==> src/rtl/sw_code_gen.sv <==
`default_nettype none
// +----------------------------------------------------------------------------+
// | Module      : sw_code_gen                                                  |
// | Description : Source stage for the 3-8 LED decoder. Synchronises and       |
// |               debounces four switches and an active-low push-key, then     |
// |               drives a 3-bit code. Manual mode follows SW[2:0]. Auto mode  |
// |               is a running light that steps every STEP_CNT cycles. The key |
// |               reverses the stepping direction.                             |
// | Ports       : CLK  - system clock, all state on rising edge                |
// |               RST  - asynchronous active-high reset                        |
// |               SW   - raw switches, [2:0] manual code, [3] mode (1 = auto)  |
// |               KEY  - raw push-key, active-low                              |
// |               CODE - registered code to the decoder                        |
// |               DIR  - auto direction, 0 = up, 1 = down                      |
// |               STEP - one-cycle pulse on every auto-mode code change        |
// |               AUTO - high while in auto mode                               |
// | Revision    : 1.0 - initial release                                        |
// +----------------------------------------------------------------------------+
module sw_code_gen #(
  parameter int DEB_CNT  = 1_000_000,
  parameter int STEP_CNT = 25_000_000
) (
  input  logic       CLK,
  input  logic       RST,
  input  logic [3:0] SW,
  input  logic       KEY,
  output logic [2:0] CODE,
  output logic       DIR,
  output logic       STEP,
  output logic       AUTO
);

  localparam int c_DEB_W  = (DEB_CNT  > 1) ? $clog2(DEB_CNT)  : 1;
  localparam int c_STEP_W = (STEP_CNT > 1) ? $clog2(STEP_CNT) : 1;
  localparam logic [c_DEB_W-1:0]  c_DEB_LAST  = c_DEB_W'(DEB_CNT - 1);
  localparam logic [c_STEP_W-1:0] c_STEP_LAST = c_STEP_W'(STEP_CNT - 1);
  // Bit 4 is the key (idle high), bits 3:0 are the switches (idle low).
  localparam logic [4:0] c_IN_RST = 5'b10000;

  typedef enum logic [0:0] {
    S_MANUAL = 1'b0,
    S_AUTO   = 1'b1
  } state_t;

  logic [4:0]          w_raw;
  logic [4:0]          r_s1;
  logic [4:0]          r_s2;
  logic [4:0]          w_deb;
  logic                r_key_q;
  logic                w_kpress;
  state_t              r_state;
  state_t              w_state_nxt;
  logic [2:0]          r_code;
  logic [2:0]          w_code_nxt;
  logic                r_dir;
  logic                w_dir_nxt;
  logic                r_step;
  logic                w_step_nxt;
  logic [c_STEP_W-1:0] r_timer;
  logic [c_STEP_W-1:0] w_timer_nxt;

  assign w_raw = {KEY, SW};

  // Two-flop synchroniser for all five raw inputs.
  always_ff @(posedge CLK or posedge RST) begin
    if (RST) begin
      r_s1 <= c_IN_RST;
      r_s2 <= c_IN_RST;
    end else begin
      r_s1 <= w_raw;
      r_s2 <= r_s1;
    end
  end

  // Independent debouncer per input: the new level is accepted only after it
  // has differed from the accepted level for DEB_CNT consecutive cycles.
  for (genvar i = 0; i < 5; i++) begin : g_deb
    logic [c_DEB_W-1:0] r_cnt;
    logic               r_bit;

    always_ff @(posedge CLK or posedge RST) begin
      if (RST) begin
        r_cnt <= '0;
        r_bit <= c_IN_RST[i];
      end else if (r_s2[i] == r_bit) begin
        r_cnt <= '0;
      end else if (r_cnt == c_DEB_LAST) begin
        r_bit <= r_s2[i];
        r_cnt <= '0;
      end else begin
        r_cnt <= r_cnt + 1'b1;
      end
    end

    assign w_deb[i] = r_bit;
  end

  // Press event: debounced key falling edge (active-low key).
  always_ff @(posedge CLK or posedge RST) begin
    if (RST) begin
      r_key_q <= 1'b1;
    end else begin
      r_key_q <= w_deb[4];
    end
  end

  assign w_kpress = r_key_q & ~w_deb[4];

  always_ff @(posedge CLK or posedge RST) begin
    if (RST) begin
      r_state <= S_MANUAL;
      r_code  <= 3'd0;
      r_dir   <= 1'b0;
      r_step  <= 1'b0;
      r_timer <= '0;
    end else begin
      r_state <= w_state_nxt;
      r_code  <= w_code_nxt;
      r_dir   <= w_dir_nxt;
      r_step  <= w_step_nxt;
      r_timer <= w_timer_nxt;
    end
  end

  always_comb begin
    w_state_nxt = r_state;
    w_code_nxt  = r_code;
    w_step_nxt  = 1'b0;
    w_timer_nxt = r_timer;
    // The step below reads r_dir, so a press coinciding with a step uses the
    // old direction while the toggle lands on the same edge.
    w_dir_nxt   = r_dir ^ w_kpress;

    case (r_state)
      S_MANUAL: begin
        w_code_nxt  = w_deb[2:0];
        w_timer_nxt = '0;
        if (w_deb[3]) begin
          w_state_nxt = S_AUTO;
        end
      end
      S_AUTO: begin
        // Leaving auto mode takes priority over a coinciding timer expiry.
        if (!w_deb[3]) begin
          w_state_nxt = S_MANUAL;
          w_timer_nxt = '0;
        end else if (r_timer == c_STEP_LAST) begin
          w_timer_nxt = '0;
          w_step_nxt  = 1'b1;
          w_code_nxt  = r_dir ? (r_code - 3'd1) : (r_code + 3'd1);
        end else begin
          w_timer_nxt = r_timer + 1'b1;
        end
      end
      default: begin
        w_state_nxt = S_MANUAL;
      end
    endcase
  end

  assign CODE = r_code;
  assign DIR  = r_dir;
  assign STEP = r_step;
  assign AUTO = (r_state == S_AUTO);

endmodule
`default_nettype wire
==> config.mk <==
export PLATFORM = ihp-sg13g2
export DESIGN_NAME = sw_code_gen
export DESIGN_NICKNAME = d
export VERILOG_FILES = /design/src/rtl/sw_code_gen.sv
export SDC_FILE = /design/constraint.sdc
export NUM_CORES = 1
export LEC_CHECK = 0
export BUFFER_PORTS_ARGS = -buffer_cell sg13g2_buf_4
export CORE_UTILIZATION = 61
export CTS_CLUSTER_DIAMETER = 30
export DETAILED_ROUTE_END_ITERATION = 10
export PLACE_DENSITY = 0.81
export SYNTH_ARGS = -nofsm -noshare
export SYNTH_HDL_FRONTEND = slang
export SYNTH_SLANG_ARGS = --single-unit
==> constraint.sdc <==
create_clock -name CLK -period 4.4 [get_ports CLK]
set_input_delay 0.44 -clock CLK [delete_from_list [all_inputs] [get_ports CLK]]
set_output_delay 0.44 -clock CLK [all_outputs]
set_load 0.01 [all_outputs]
==> flow_summary_export.csv, run 1 <==
group,metric,value,unit
floorplan,taps,0,
clock_tree,h-tree-depth,5,
synth,synthesis.area,12800,sq um
timing,maxSlewHeadroom,86.9,%
placed_design,place.gp.congestion,0.456,
layout,fillers,811,
clock_tree,clock_latency,0.38,ns
clock_tree,clk_pin_slew_worst_paths,0.03,ns
clock_tree,cts_resized,0,
worst_setup_path,worst_path_most_repeated_cell,"buf_1",
worst_setup_path,startpoint_type,"input pin",
layout,drive_gt1_share,8.96,%
clock_tree,postCtsHoldBufs,0,
placed_design,hpwl,12300,um
power,switchingPower,504,uW
timing,post-route-period-util,35.8,%
layout,n_antenna_cell,0,
timing,finalSetupViolations,0,
timing,grt_setup_unrepaired,"false",
layout,multi_input_area,5090,sq um
worst_setup_path,max_stage_delay,0.25,ns
floorplan,die_w,180,um
power,seq_power_share,53.5,%
worst_setup_path,crit_required,4.58,ns
routing,routed_via_density,6.34,
power,power,3.43,mW
layout,synthToLayoutAreaGrowth,12.9,%
worst_setup_path,critical_path_class,"input pin to async pin",
synth,syn_nets,697,
synth,avgSynthCellArea,18.6,sq um
layout,instances_no_fill,770,
global_routing,grt_pass1_wl,30900,um
synth,netlist_instances,690,
layout,final_cell_mix,"147 x dfrbpq_1, 146 x nor2_1, 76 x xnor2_1, 51 x xor2_1, 41 x inv_1",
clock_tree,cts.sinks,147,
routing,metal3_length,6850,um
global_routing,antenna_found_initial,0,
worst_setup_path,end_kind,"async pin",
synth,synth-warning-count,1,
global_routing,overflow,0,
synth,synth_flop_cell,"dfrbpq_1",
timing,finClkSkew,0.0207,ns
outcome,violations,"max-fanout violations",
timing,hold_slack,0.155,ns
floorplan,io_pins,13,
timing,period_needed,1.58,ns
clock_tree,postCtsSetupRepairBufs,0,
routing,drtAntennaViolNets,0,
worst_hold_path,hold_class,"input pin to flop",
placed_design,portBuffers,12,
clock_tree,clockBufferDepth,3,
timing,slew_viol_final,0,
power,p_per_area,237,nW/um^2
clock_tree,cts_tree,"built",
worst_setup_path,worst-path-buf-inv,7,
power,p_leak,461,nW
global_routing,grt_max_degree,17,
routing,first_pass_iters,4,
power,p_comb_share,1.3,%
worst_setup_path,arrival,1.76,ns
timing,setup_tns,0,ns
timing,fmax,634,MHz
floorplan,start_util,63.4,%
timing,hold_viol_final,0,
placed_design,place_inst,708,
global_routing,grtUsageTotal,8.11,%
layout,fin_nets,766,
worst_setup_path,slowest_stage,"buf_1",
run,max-cap-violations,0,
timing,tightest_slew,0.327,ns
clock_tree,cts_buffers,49,
outcome,status,"complete, but fails checks",
power,swShare,14.7,%
routing,drtIter0Drc,322,
power,peakVddDrop,0.00269,V
routing,vias,4884,
floorplan,die_area,32400,sq um
placed_design,pre_cts_slack,2.45,ns
floorplan,chipHeight,180,um
layout,register_area,7200,sq um
power,internal_power,2.92,mW
worst_setup_path,crit_chain,"buf_4 > inv_1 > buf_1 > buf_1 > buf_1 > buf_1 > buf_1",
worst_setup_path,path_delay_family,"buffers and inverters",
layout,final_common_cell,"dfrbpq_1",
global_routing,grt_pass1_vias,5031,
synth,yosys_register_bits,147,
routing,wl_metal2,11000,um
floorplan,rows,37,
floorplan,core_area,20200,sq um
synth,seq_area_frac_synth,56.2,%
timing,finalWorstSetupSlack,2.82,ns
routing,wl_per_cell,23.5,um
power,clock_power_share,45.2,%
clock_tree,cts_root_buf,"buf_8",
timing,fanout_violations,1,
routing,post-route-drc-count,0,
synth,ys_types,29,
routing,wl,18100,um
worst_setup_path,crit_fanout,8,
routing,metal4_length,313,um
[cell usage after synthesis (all sizes together) (5+ instances only)]
cell type / count / area [sq um]
nor2: 149 / 1090
dfrbpq: 147 / 7200
xnor2: 76 / 1100
xor2: 51 / 740
nand2: 37 / 269
nand3: 34 / 308
buf: 31 / 363
nand4: 31 / 337
inv: 28 / 152
nor3: 21 / 205
and4: 19 / 276
nor4: 19 / 240
nor2b: 8 / 72.6
and2: 7 / 63.5
and3: 6 / 76.2
or2: 6 / 54.4
mux2: 5 / 90.7
[sequential cells by signal, indices dropped and copies added (netlist names)]
| signal | cells |
|---|---|
| g_deb.r_cnt | 100 |
| r_s2 | 5 |
| DIR | 1 |
| r_s1 | 5 |
| AUTO | 1 |
| r_key_q | 1 |
| STEP | 1 |
| CODE | 3 |
| r_timer | 25 |
| g_deb.r_bit | 5 |
[logic make-up (layout without fill, tap and decap cells)]
logic type | count (synthesis) | after routing | share of synthesized area (%)
and+or+nand+nor | 345 | 345 | 24.1
DFF | 147 | 147 | 56.2
xor gates and xnor gates | 127 | 127 | 14.4
buffers and inverters | 59 | 139 | 4.02
AOI/OAI and AO/OA | 7 | 7 | 0.510
muxes | 5 | 5 | 0.708
[final cells by class]
class | instances | share of cell area [%]
Sequential cell | 147 | 49.8
Multi-Input combinational cell | 484 | 35.2
Clock buffer | 49 | 10.4
Timing Repair Buffer | 49 | 3.06
Inverter | 28 | 1.05
Clock inverter | 13 | 0.489
[metal layers]
layer	GRT usage, %	up-vias	share of wire [%]
Metal2	22.6	2246	60
Metal3	11.0	77	38
Metal4	0.0419	0	1.7
Metal5	0	-	0
Metal1	-	2561	-
[per-stage QoR]
| stage | util (%) | area, sq um |
|---|---|---|
| after floorplan | - | 12800 |
| after global placement | 63.8 | 12900 |
| after detailed placement | 63.8 | 12900 |
| after CTS | 71.6 | 14500 |
| after global routing | 71.6 | 14500 |
| final | 71.6 | 14500 |
[worst register-to-register path, stage delays in order (launching register included)]
cell and delay (ns):
dfrbpq_1 0.24, nand4_1 0.28, nor3_2 0.24, buf_1 0.23, nand4_1 0.16, xor2_1 0.14
nor2_2 0.06
[final timing paths]
| path | startpoint | endpoint | slack (ns) | depth (start not counted) |
|---|---|---|---|---|
| max in group CLK | r_timer[0] | r_timer[20] | 2.93 | 6 |
| min | SW[1] | r_s1[1] | 0.16 | 1 |
| min in group asynchronous | RST | g_deb[4].r_cnt[7] | 0.43 | 2 |
| max reg2reg | r_timer[0] | r_timer[20] | 2.93 | 6 |
| min reg2reg | r_s1[2] | r_s2[2] | 0.19 | 0 |
| max | RST | r_timer[3] | 2.82 | 7 |
[power groups by stage]
stage | Combinational [mW] | Sequential [mW] | Clock (mW)
floorplan | 0.0331 | 1.86 | 0
global route | 0.0490 | 1.83 | 1.63
detailed placement | 0.0438 | 1.85 | 0
CTS | 0.0443 | 1.83 | 1.56
finish | 0.0433 | 1.83 | 1.55
global placement | 0.0413 | 1.85 | 0
No activity file was read; power rests on OpenSTA's default activity.
==> run 2, diff against run 1 <==
Settings changed: ABC_AREA set to 1, CORE_UTILIZATION 61 to 55, PLACE_DENSITY 0.81 to 0.78.
Clock period 4.4 ns to 1.4 ns, I/O delays scaled along.
==> flow_summary_export.csv, run 2 <==
group,metric,value,unit
outcome,status,"complete, but fails checks",
outcome,violations,"max-fanout violations, negative setup slack",
timing,finClkSkew,0.00870,ns
worst_setup_path,timing.rr.end,"g_deb[0].r_cnt[17]",
worst_setup_path,r2r_slack,-0.45,ns
timing,finalSetupViolations,53,
routing,drtIter0Drc,705,
routing,metal3_length,9540,um
floorplan,io_pins,13,
timing,setup_tns,-12.99,ns
layout,largest_register,"g_deb.r_cnt",
worst_setup_path,startpoint_type,"flop",
timing,period_needed,1.85,ns
routing,wl_per_cell,28.3,um
clock_tree,clockBufferDepth,3,
worst_setup_path,rr_worst_depth,17,
power,p_per_area,656,nW/um^2
synth,synth_flop_cell,"dfrbpq_1",
placed_design,portBuffers,12,
timing,grt_setup_unrepaired,"true",
worst_setup_path,crit_fanout,3,
routing,wl_metal2,16600,um
clock_tree,clk_pin_slew_worst_paths,0.03,ns
run,max-cap-violations,0,
power,p_leak,432,nW
timing,fanout_violations,1,
placed_design,place.gp.congestion,0.454,
timing,tightest_slew,0.297,ns
routing,post-route-drc-count,0,
synth,synthesis.area,12000,sq um
worst_setup_path,worstSetupStartpoint,"g_deb[0].r_cnt[2]",
global_routing,grtUsageTotal,11.5,%
clock_tree,h-tree-depth,5,
global_routing,grt_max_degree,17,
global_routing,grt_pass1_vias,6681,
floorplan,die_area,33400,sq um
floorplan,core_area,21200,sq um
worst_setup_path,arrival,2.09,ns
clock_tree,cts.sinks,147,
synth,synth_top_area_cell,"dfrbpq_1",
layout,drive_gt1_share,30.8,%
global_routing,antenna_found_initial,0,
layout,final_core_util,79.3,%
layout,synthToLayoutAreaGrowth,39.5,%
synth,netlist.area_leader.share,59.9,%
worst_setup_path,end_kind,"flop",
synth,yosysMostFrequentCell,"dfrbpq_1",
layout,largest_reg_flops,100,
clock_tree,cts_root_buf,"buf_8",
synth,synth-warning-count,1,
worst_setup_path,r2r-start,"g_deb[0].r_cnt[2]",
synth,ys_types,25,
synth,yosys_register_bits,147,
timing,maxSlewHeadroom,88.2,%
worst_hold_path,hp-start,"r_s1[2]",
timing,slew_viol_final,0,
routing,first_pass_iters,4,
layout,final_cell_mix,"233 x buf_1, 134 x dfrbpq_1, 105 x nor2_1, 88 x inv_1, 68 x nor3_1",
timing,fmax,541,MHz
floorplan,rows,38,
layout,n_antenna_cell,0,
worst_setup_path,crit_required,1.64,ns
timing,hold_slack,0.186,ns
floorplan,taps,0,
clock_tree,clock_latency,0.37,ns
timing,finalWorstSetupSlack,-0.449,ns
routing,drtAntennaViolNets,0,
synth,synthTopCellsByCount,"147 x dfrbpq_1, 140 x nor2_1, 113 x nor3_1, 107 x inv_1, 37 x nand2_1",
power,peakVddDrop,0.0127,V
synth,synthTopCellsByArea,"dfrbpq_1 60%, nor3_1 8.5%, nor2_1 8.4%, inv_1 4.8%, nand2_2 3.0%",
timing,hold_viol_final,0,
routing,routed_via_density,6.41,
layout,reg_top3,"g_deb.r_cnt: 100 flops, r_timer: 25 flops",
placed_design,placed_area,13200,sq um
synth,seq_area_frac_synth,59.9,%
routing,metal4_length,3950,um
floorplan,die_w,183,um
layout,final_common_cell,"buf_1",
synth,netlist_instances,711,
clock_tree,cts_tree,"built",
global_routing,overflow,0,
worst_setup_path,critical_path_class,"flop to flop",
placed_design,pre_cts_slack,-0.211,ns
timing,post-route-period-util,132,%
floorplan,start_util,56.8,%
routing,vias,6804,
worst_hold_path,holdPathStages,0,
layout,fin_nets,1056,
worst_hold_path,hold_class,"flop to flop",
clock_tree,cts_buffers,49,
layout,stdcell_area,16800,sq um
routing,wl,30100,um
worst_hold_path,hold_path_end,"r_s2[2]",
placed_design,hpwl,12700,um
synth,syn_nets,718,
floorplan,chipHeight,183,um
synth,avgSynthCellArea,16.9,sq um
global_routing,grt_pass1_wl,44600,um
-- run 2: changes by cell type after synthesis, moves of 33 or more --
cell	delta
nor3_1	+94
inv_1	+79
xnor2_1	-71
xor2_1	-43
nand2_2	+33
-- run 2: cell families after synthesis --
family	synth area share, %
AO/OA/AOI/OAI	1.31
buffers and inverters	5.38
AND/OR/NAND/NOR	31.3
flip-flops	59.9
multiplexers	0.603
XOR/XNOR	1.57
-- run 2: layout make-up --
class	instances	area, sq um
clock inverter	13	70.8
inverter	107	702
sequential	147	7220
timing repair buffer	295	2540
fill	690	4390
multi-input combinational	449	4730
clock buffer	50	1510
-- run 2: routing by layer --
layer	vias up	part of all wire (%)	track usage, %
Metal3	497	32	12.9
Metal1	3096	-	-
Metal5	-	0.040	0
Metal4	2	13	2.85
Metal2	3209	55	33.0
-- run 2: worst max path at each step --
stage / to / slack, ns
floorplan: g_deb[1].r_cnt[19] / -0.18
global placement: g_deb[2].r_cnt[18] / -0.13
detailed placement: g_deb[1].r_cnt[19] / -0.21
CTS: g_deb[0].r_cnt[17] / -0.27
global route: g_deb[0].r_cnt[19] / -0.56
finish: g_deb[0].r_cnt[17] / -0.45
-- run 2: timing repair --
action,4_1_cts,5_1_grt
pin swaps,30,62
gates resized for setup,55,142
setup endpoints to repair,39,89
hold buffers,6,0
setup buffers,216,79
hold endpoints to repair,6,0
-- run 2: worst max-delay path, stage by stage (launching register included) --
cell and delay [ns]:
dfrbpq_1 0.18, nand3_1 0.13, nor2b_2 0.09, nand2_2 0.08
nor2b_2 0.08, nand2_2 0.08, nor2b_2 0.09, nand2_2 0.08
nor2b_2 0.08, nand2_2 0.07, nor2b_2 0.08, nand2_2 0.08
nor2b_2 0.10, nand2_2 0.12, nor3_2 0.15, buf_2 0.12
nor2_1 0.04, nor3_2 0.07
-- run 2: report_power, final --
| group | internal, mW | total (mW) | switching [mW] |
|---|---|---|---|
| logic | 0.0609 | 0.192 | 0.131 |
| registers | 5.73 | 5.74 | 0.0134 |
| clock network | 3.42 | 5.07 | 1.64 |
| total | 9.21 | 11.0 | 1.79 |
-- run 2: per-stage QoR --
stage                     power (mW)  std cells
after floorplan                 5.87        711
after global placement          5.93        853
after detailed placement        5.94        853
after CTS                       10.8       1132
after global routing            11.2       1061
final                           11.0       1061
==> run 3, diff against run 2 <==
Settings changed: MAX_ROUTING_LAYER set to Metal4, SETUP_SLACK_MARGIN set to 0.05.
==> flow_summary_export.csv, run 3 (same netlist as run 2, synthesis figures left out) <==
group,metric,value,unit
floorplan,io_pins,13,
layout,n_antenna_cell,0,
timing,setup_tns,-10.99,ns
placed_design,portBuffers,12,
floorplan,die_w,183,um
layout,final_core_util,79.5,%
layout,instances_no_fill,1044,
global_routing,antenna_found_initial,0,
worst_setup_path,worstSetupStartpoint,"g_deb[3].r_cnt[2]",
timing,finalSetupViolations,53,
worst_setup_path,startpoint_type,"flop",
placed_design,place.gp.congestion,0.560,
timing,fmax,520,MHz
worst_setup_path,worst-path-buf-inv,1,
layout,synthToLayoutAreaGrowth,39.9,%
floorplan,core_area,21200,sq um
global_routing,grtUsageTotal,13.7,%
run,max-cap-violations,0,
timing,finalWorstSetupSlack,-0.522,ns
layout,reg_top3,"g_deb.r_cnt: 100 flops, r_timer: 25 flops",
layout,stdcell_area,16800,sq um
worst_hold_path,hold_class,"flop to flop",
layout,final_cell_mix,"200 x buf_1, 136 x dfrbpq_1, 109 x nor2_1, 90 x inv_1, 67 x nor3_1",
clock_tree,cts_buffers,49,
clock_tree,cts.sinks,147,
worst_setup_path,path_depth,18,
timing,hold_slack,0.183,ns
worst_setup_path,max_stage_delay,0.20,ns
timing,hold_viol_final,0,
clock_tree,cts_tree,"built",
routing,drtIter0Drc,472,
routing,vias,6462,
floorplan,die_area,33400,sq um
routing,routed_via_density,6.19,
worst_setup_path,r2r_slack,-0.52,ns
worst_setup_path,crit_fanout,3,
power,p_per_area,647,nW/um^2
layout,largest_reg_flops,100,
worst_setup_path,r2r-start,"g_deb[3].r_cnt[2]",
worst_setup_path,arrival,2.15,ns
worst_setup_path,end_kind,"flop",
worst_setup_path,critical_path_class,"flop to flop",
worst_setup_path,crit_chain,"nand3_1 > nor2b_2 > nand2_2 > nor2b_2 > nand2_2 > buf_2 > nor2b_2 > nand2_2 > nor2b_2 > nand2_2 > nor2_2 > nand2_2 > nor2b_2 > nand2_2 > nor3_2 > nand2b_1 > xnor2_1 > nor2_1",
clock_tree,h-tree-depth,5,
layout,drive_gt1_share,32.7,%
layout,final_common_cell,"buf_1",
floorplan,taps,0,
placed_design,placed_area,13300,sq um
floorplan,start_util,56.8,%
routing,drtAntennaViolNets,0,
clock_tree,clock_latency,0.38,ns
global_routing,grt_max_degree,17,
placed_design,place_inst,858,
power,p_leak,437,nW
floorplan,rows,38,
layout,fin_nets,1039,
worst_setup_path,timing.rr.end,"g_deb[3].r_cnt[19]",
timing,finClkSkew,0.0173,ns
routing,first_pass_iters,4,
timing,grt_setup_unrepaired,"true",
routing,wl,26500,um
worst_setup_path,crit_required,1.63,ns
timing,slew_viol_final,0,
clock_tree,cts_root_buf,"buf_8",
timing,maxSlewHeadroom,88.2,%
timing,fanout_violations,1,
layout,largest_register,"g_deb.r_cnt",
worst_setup_path,path_delay_family,"simple AND/OR/NAND/NOR gates",
placed_design,hpwl,13200,um
timing,period_needed,1.92,ns
outcome,status,"complete, but fails checks",
global_routing,overflow,0,
power,peakVddDrop,0.0161,V
clock_tree,clockBufferDepth,3,
outcome,violations,"max-fanout violations, negative setup slack",
worst_setup_path,slowest_stage,"dfrbpq_1",
routing,wl_per_cell,25.4,um
worst_setup_path,rr_worst_depth,18,
global_routing,grt_pass1_vias,6103,
worst_setup_path,worst_path_most_repeated_cell,"nand2_2",
clock_tree,clk_pin_slew_worst_paths,0.03,ns
worst_setup_path,crit_end,"g_deb[3].r_cnt[19]",
timing,post-route-period-util,137,%
routing,post-route-drc-count,0,
timing,tightest_slew,0.297,ns
global_routing,grt_pass1_wl,39300,um
floorplan,chipHeight,183,um
-- run 3: changes by cell type in the layout (fill, tap and decap cells not counted), moves of 4 or more --
cell / previous run / this run
nor2_2: 44 / 40
buf_2: 33 / 39
nand2_2: 44 / 49
buf_8: 45 / 54
buf_1: 233 / 200
nand2_1: 26 / 21
nor2_1: 105 / 109
-- run 3: what timing repair did --
action | 4_1_cts | 5_1_grt
setup endpoints to repair | 43 | 83
setup buffers | 148 | 107
resized for setup | 59 | 145
endpoints found under the hold margin | 6 | 0
pin swaps | 27 | 69
hold buffers | 6 | 0
-- run 3: stage by stage --
step / total power, mW / worst slack (ns)
5_1_grt: 11.1 / -0.629
2_1_floorplan: 5.87 / -0.181
3_5_place_dp: 5.94 / -0.199
6_report: 10.9 / -0.522
3_3_place_gp: 5.93 / -0.116
4_1_cts: 10.8 / -0.211
-- run 3: cell type report --
cell class / count / area, sq um
Clock inverter: 13 / 70.8
Fill cell: 673 / 4340
Inverter: 107 / 670
Clock buffer: 50 / 1510
Multi-Input combinational cell: 449 / 4740
Sequential cell: 147 / 7220
Timing Repair Buffer: 278 / 2610
-- run 3: worst min path at each step --
stage / startpoint / end / slack (ns) / cells after the start
finish: r_s1[1] / r_s2[1] / 0.18 / 0
CTS: r_s1[1] / r_s2[1] / 0.18 / 0
detailed placement: r_s1[1] / r_s2[1] / 0.19 / 0
global route: r_s1[1] / r_s2[1] / 0.17 / 0
floorplan: SW[0] / r_s1[0] / 0.17 / 0
global placement: r_s1[3] / r_s2[3] / 0.18 / 0
-- run 3: power by group --
group / total, mW / switching [mW] / internal, mW
clock network: 4.94 / 1.52 / 3.42
registers: 5.74 / 0.0141 / 5.73
logic: 0.205 / 0.135 / 0.0702
-- run 3: metal layers --
layer	vias to the layer above	wire length, um	GRT usage [%]
Metal1	3060	-	-
Metal2	3048	15200	29.6
Metal3	354	8910	11.4
Metal4	0	2400	0.846
Metal5	-	0	-
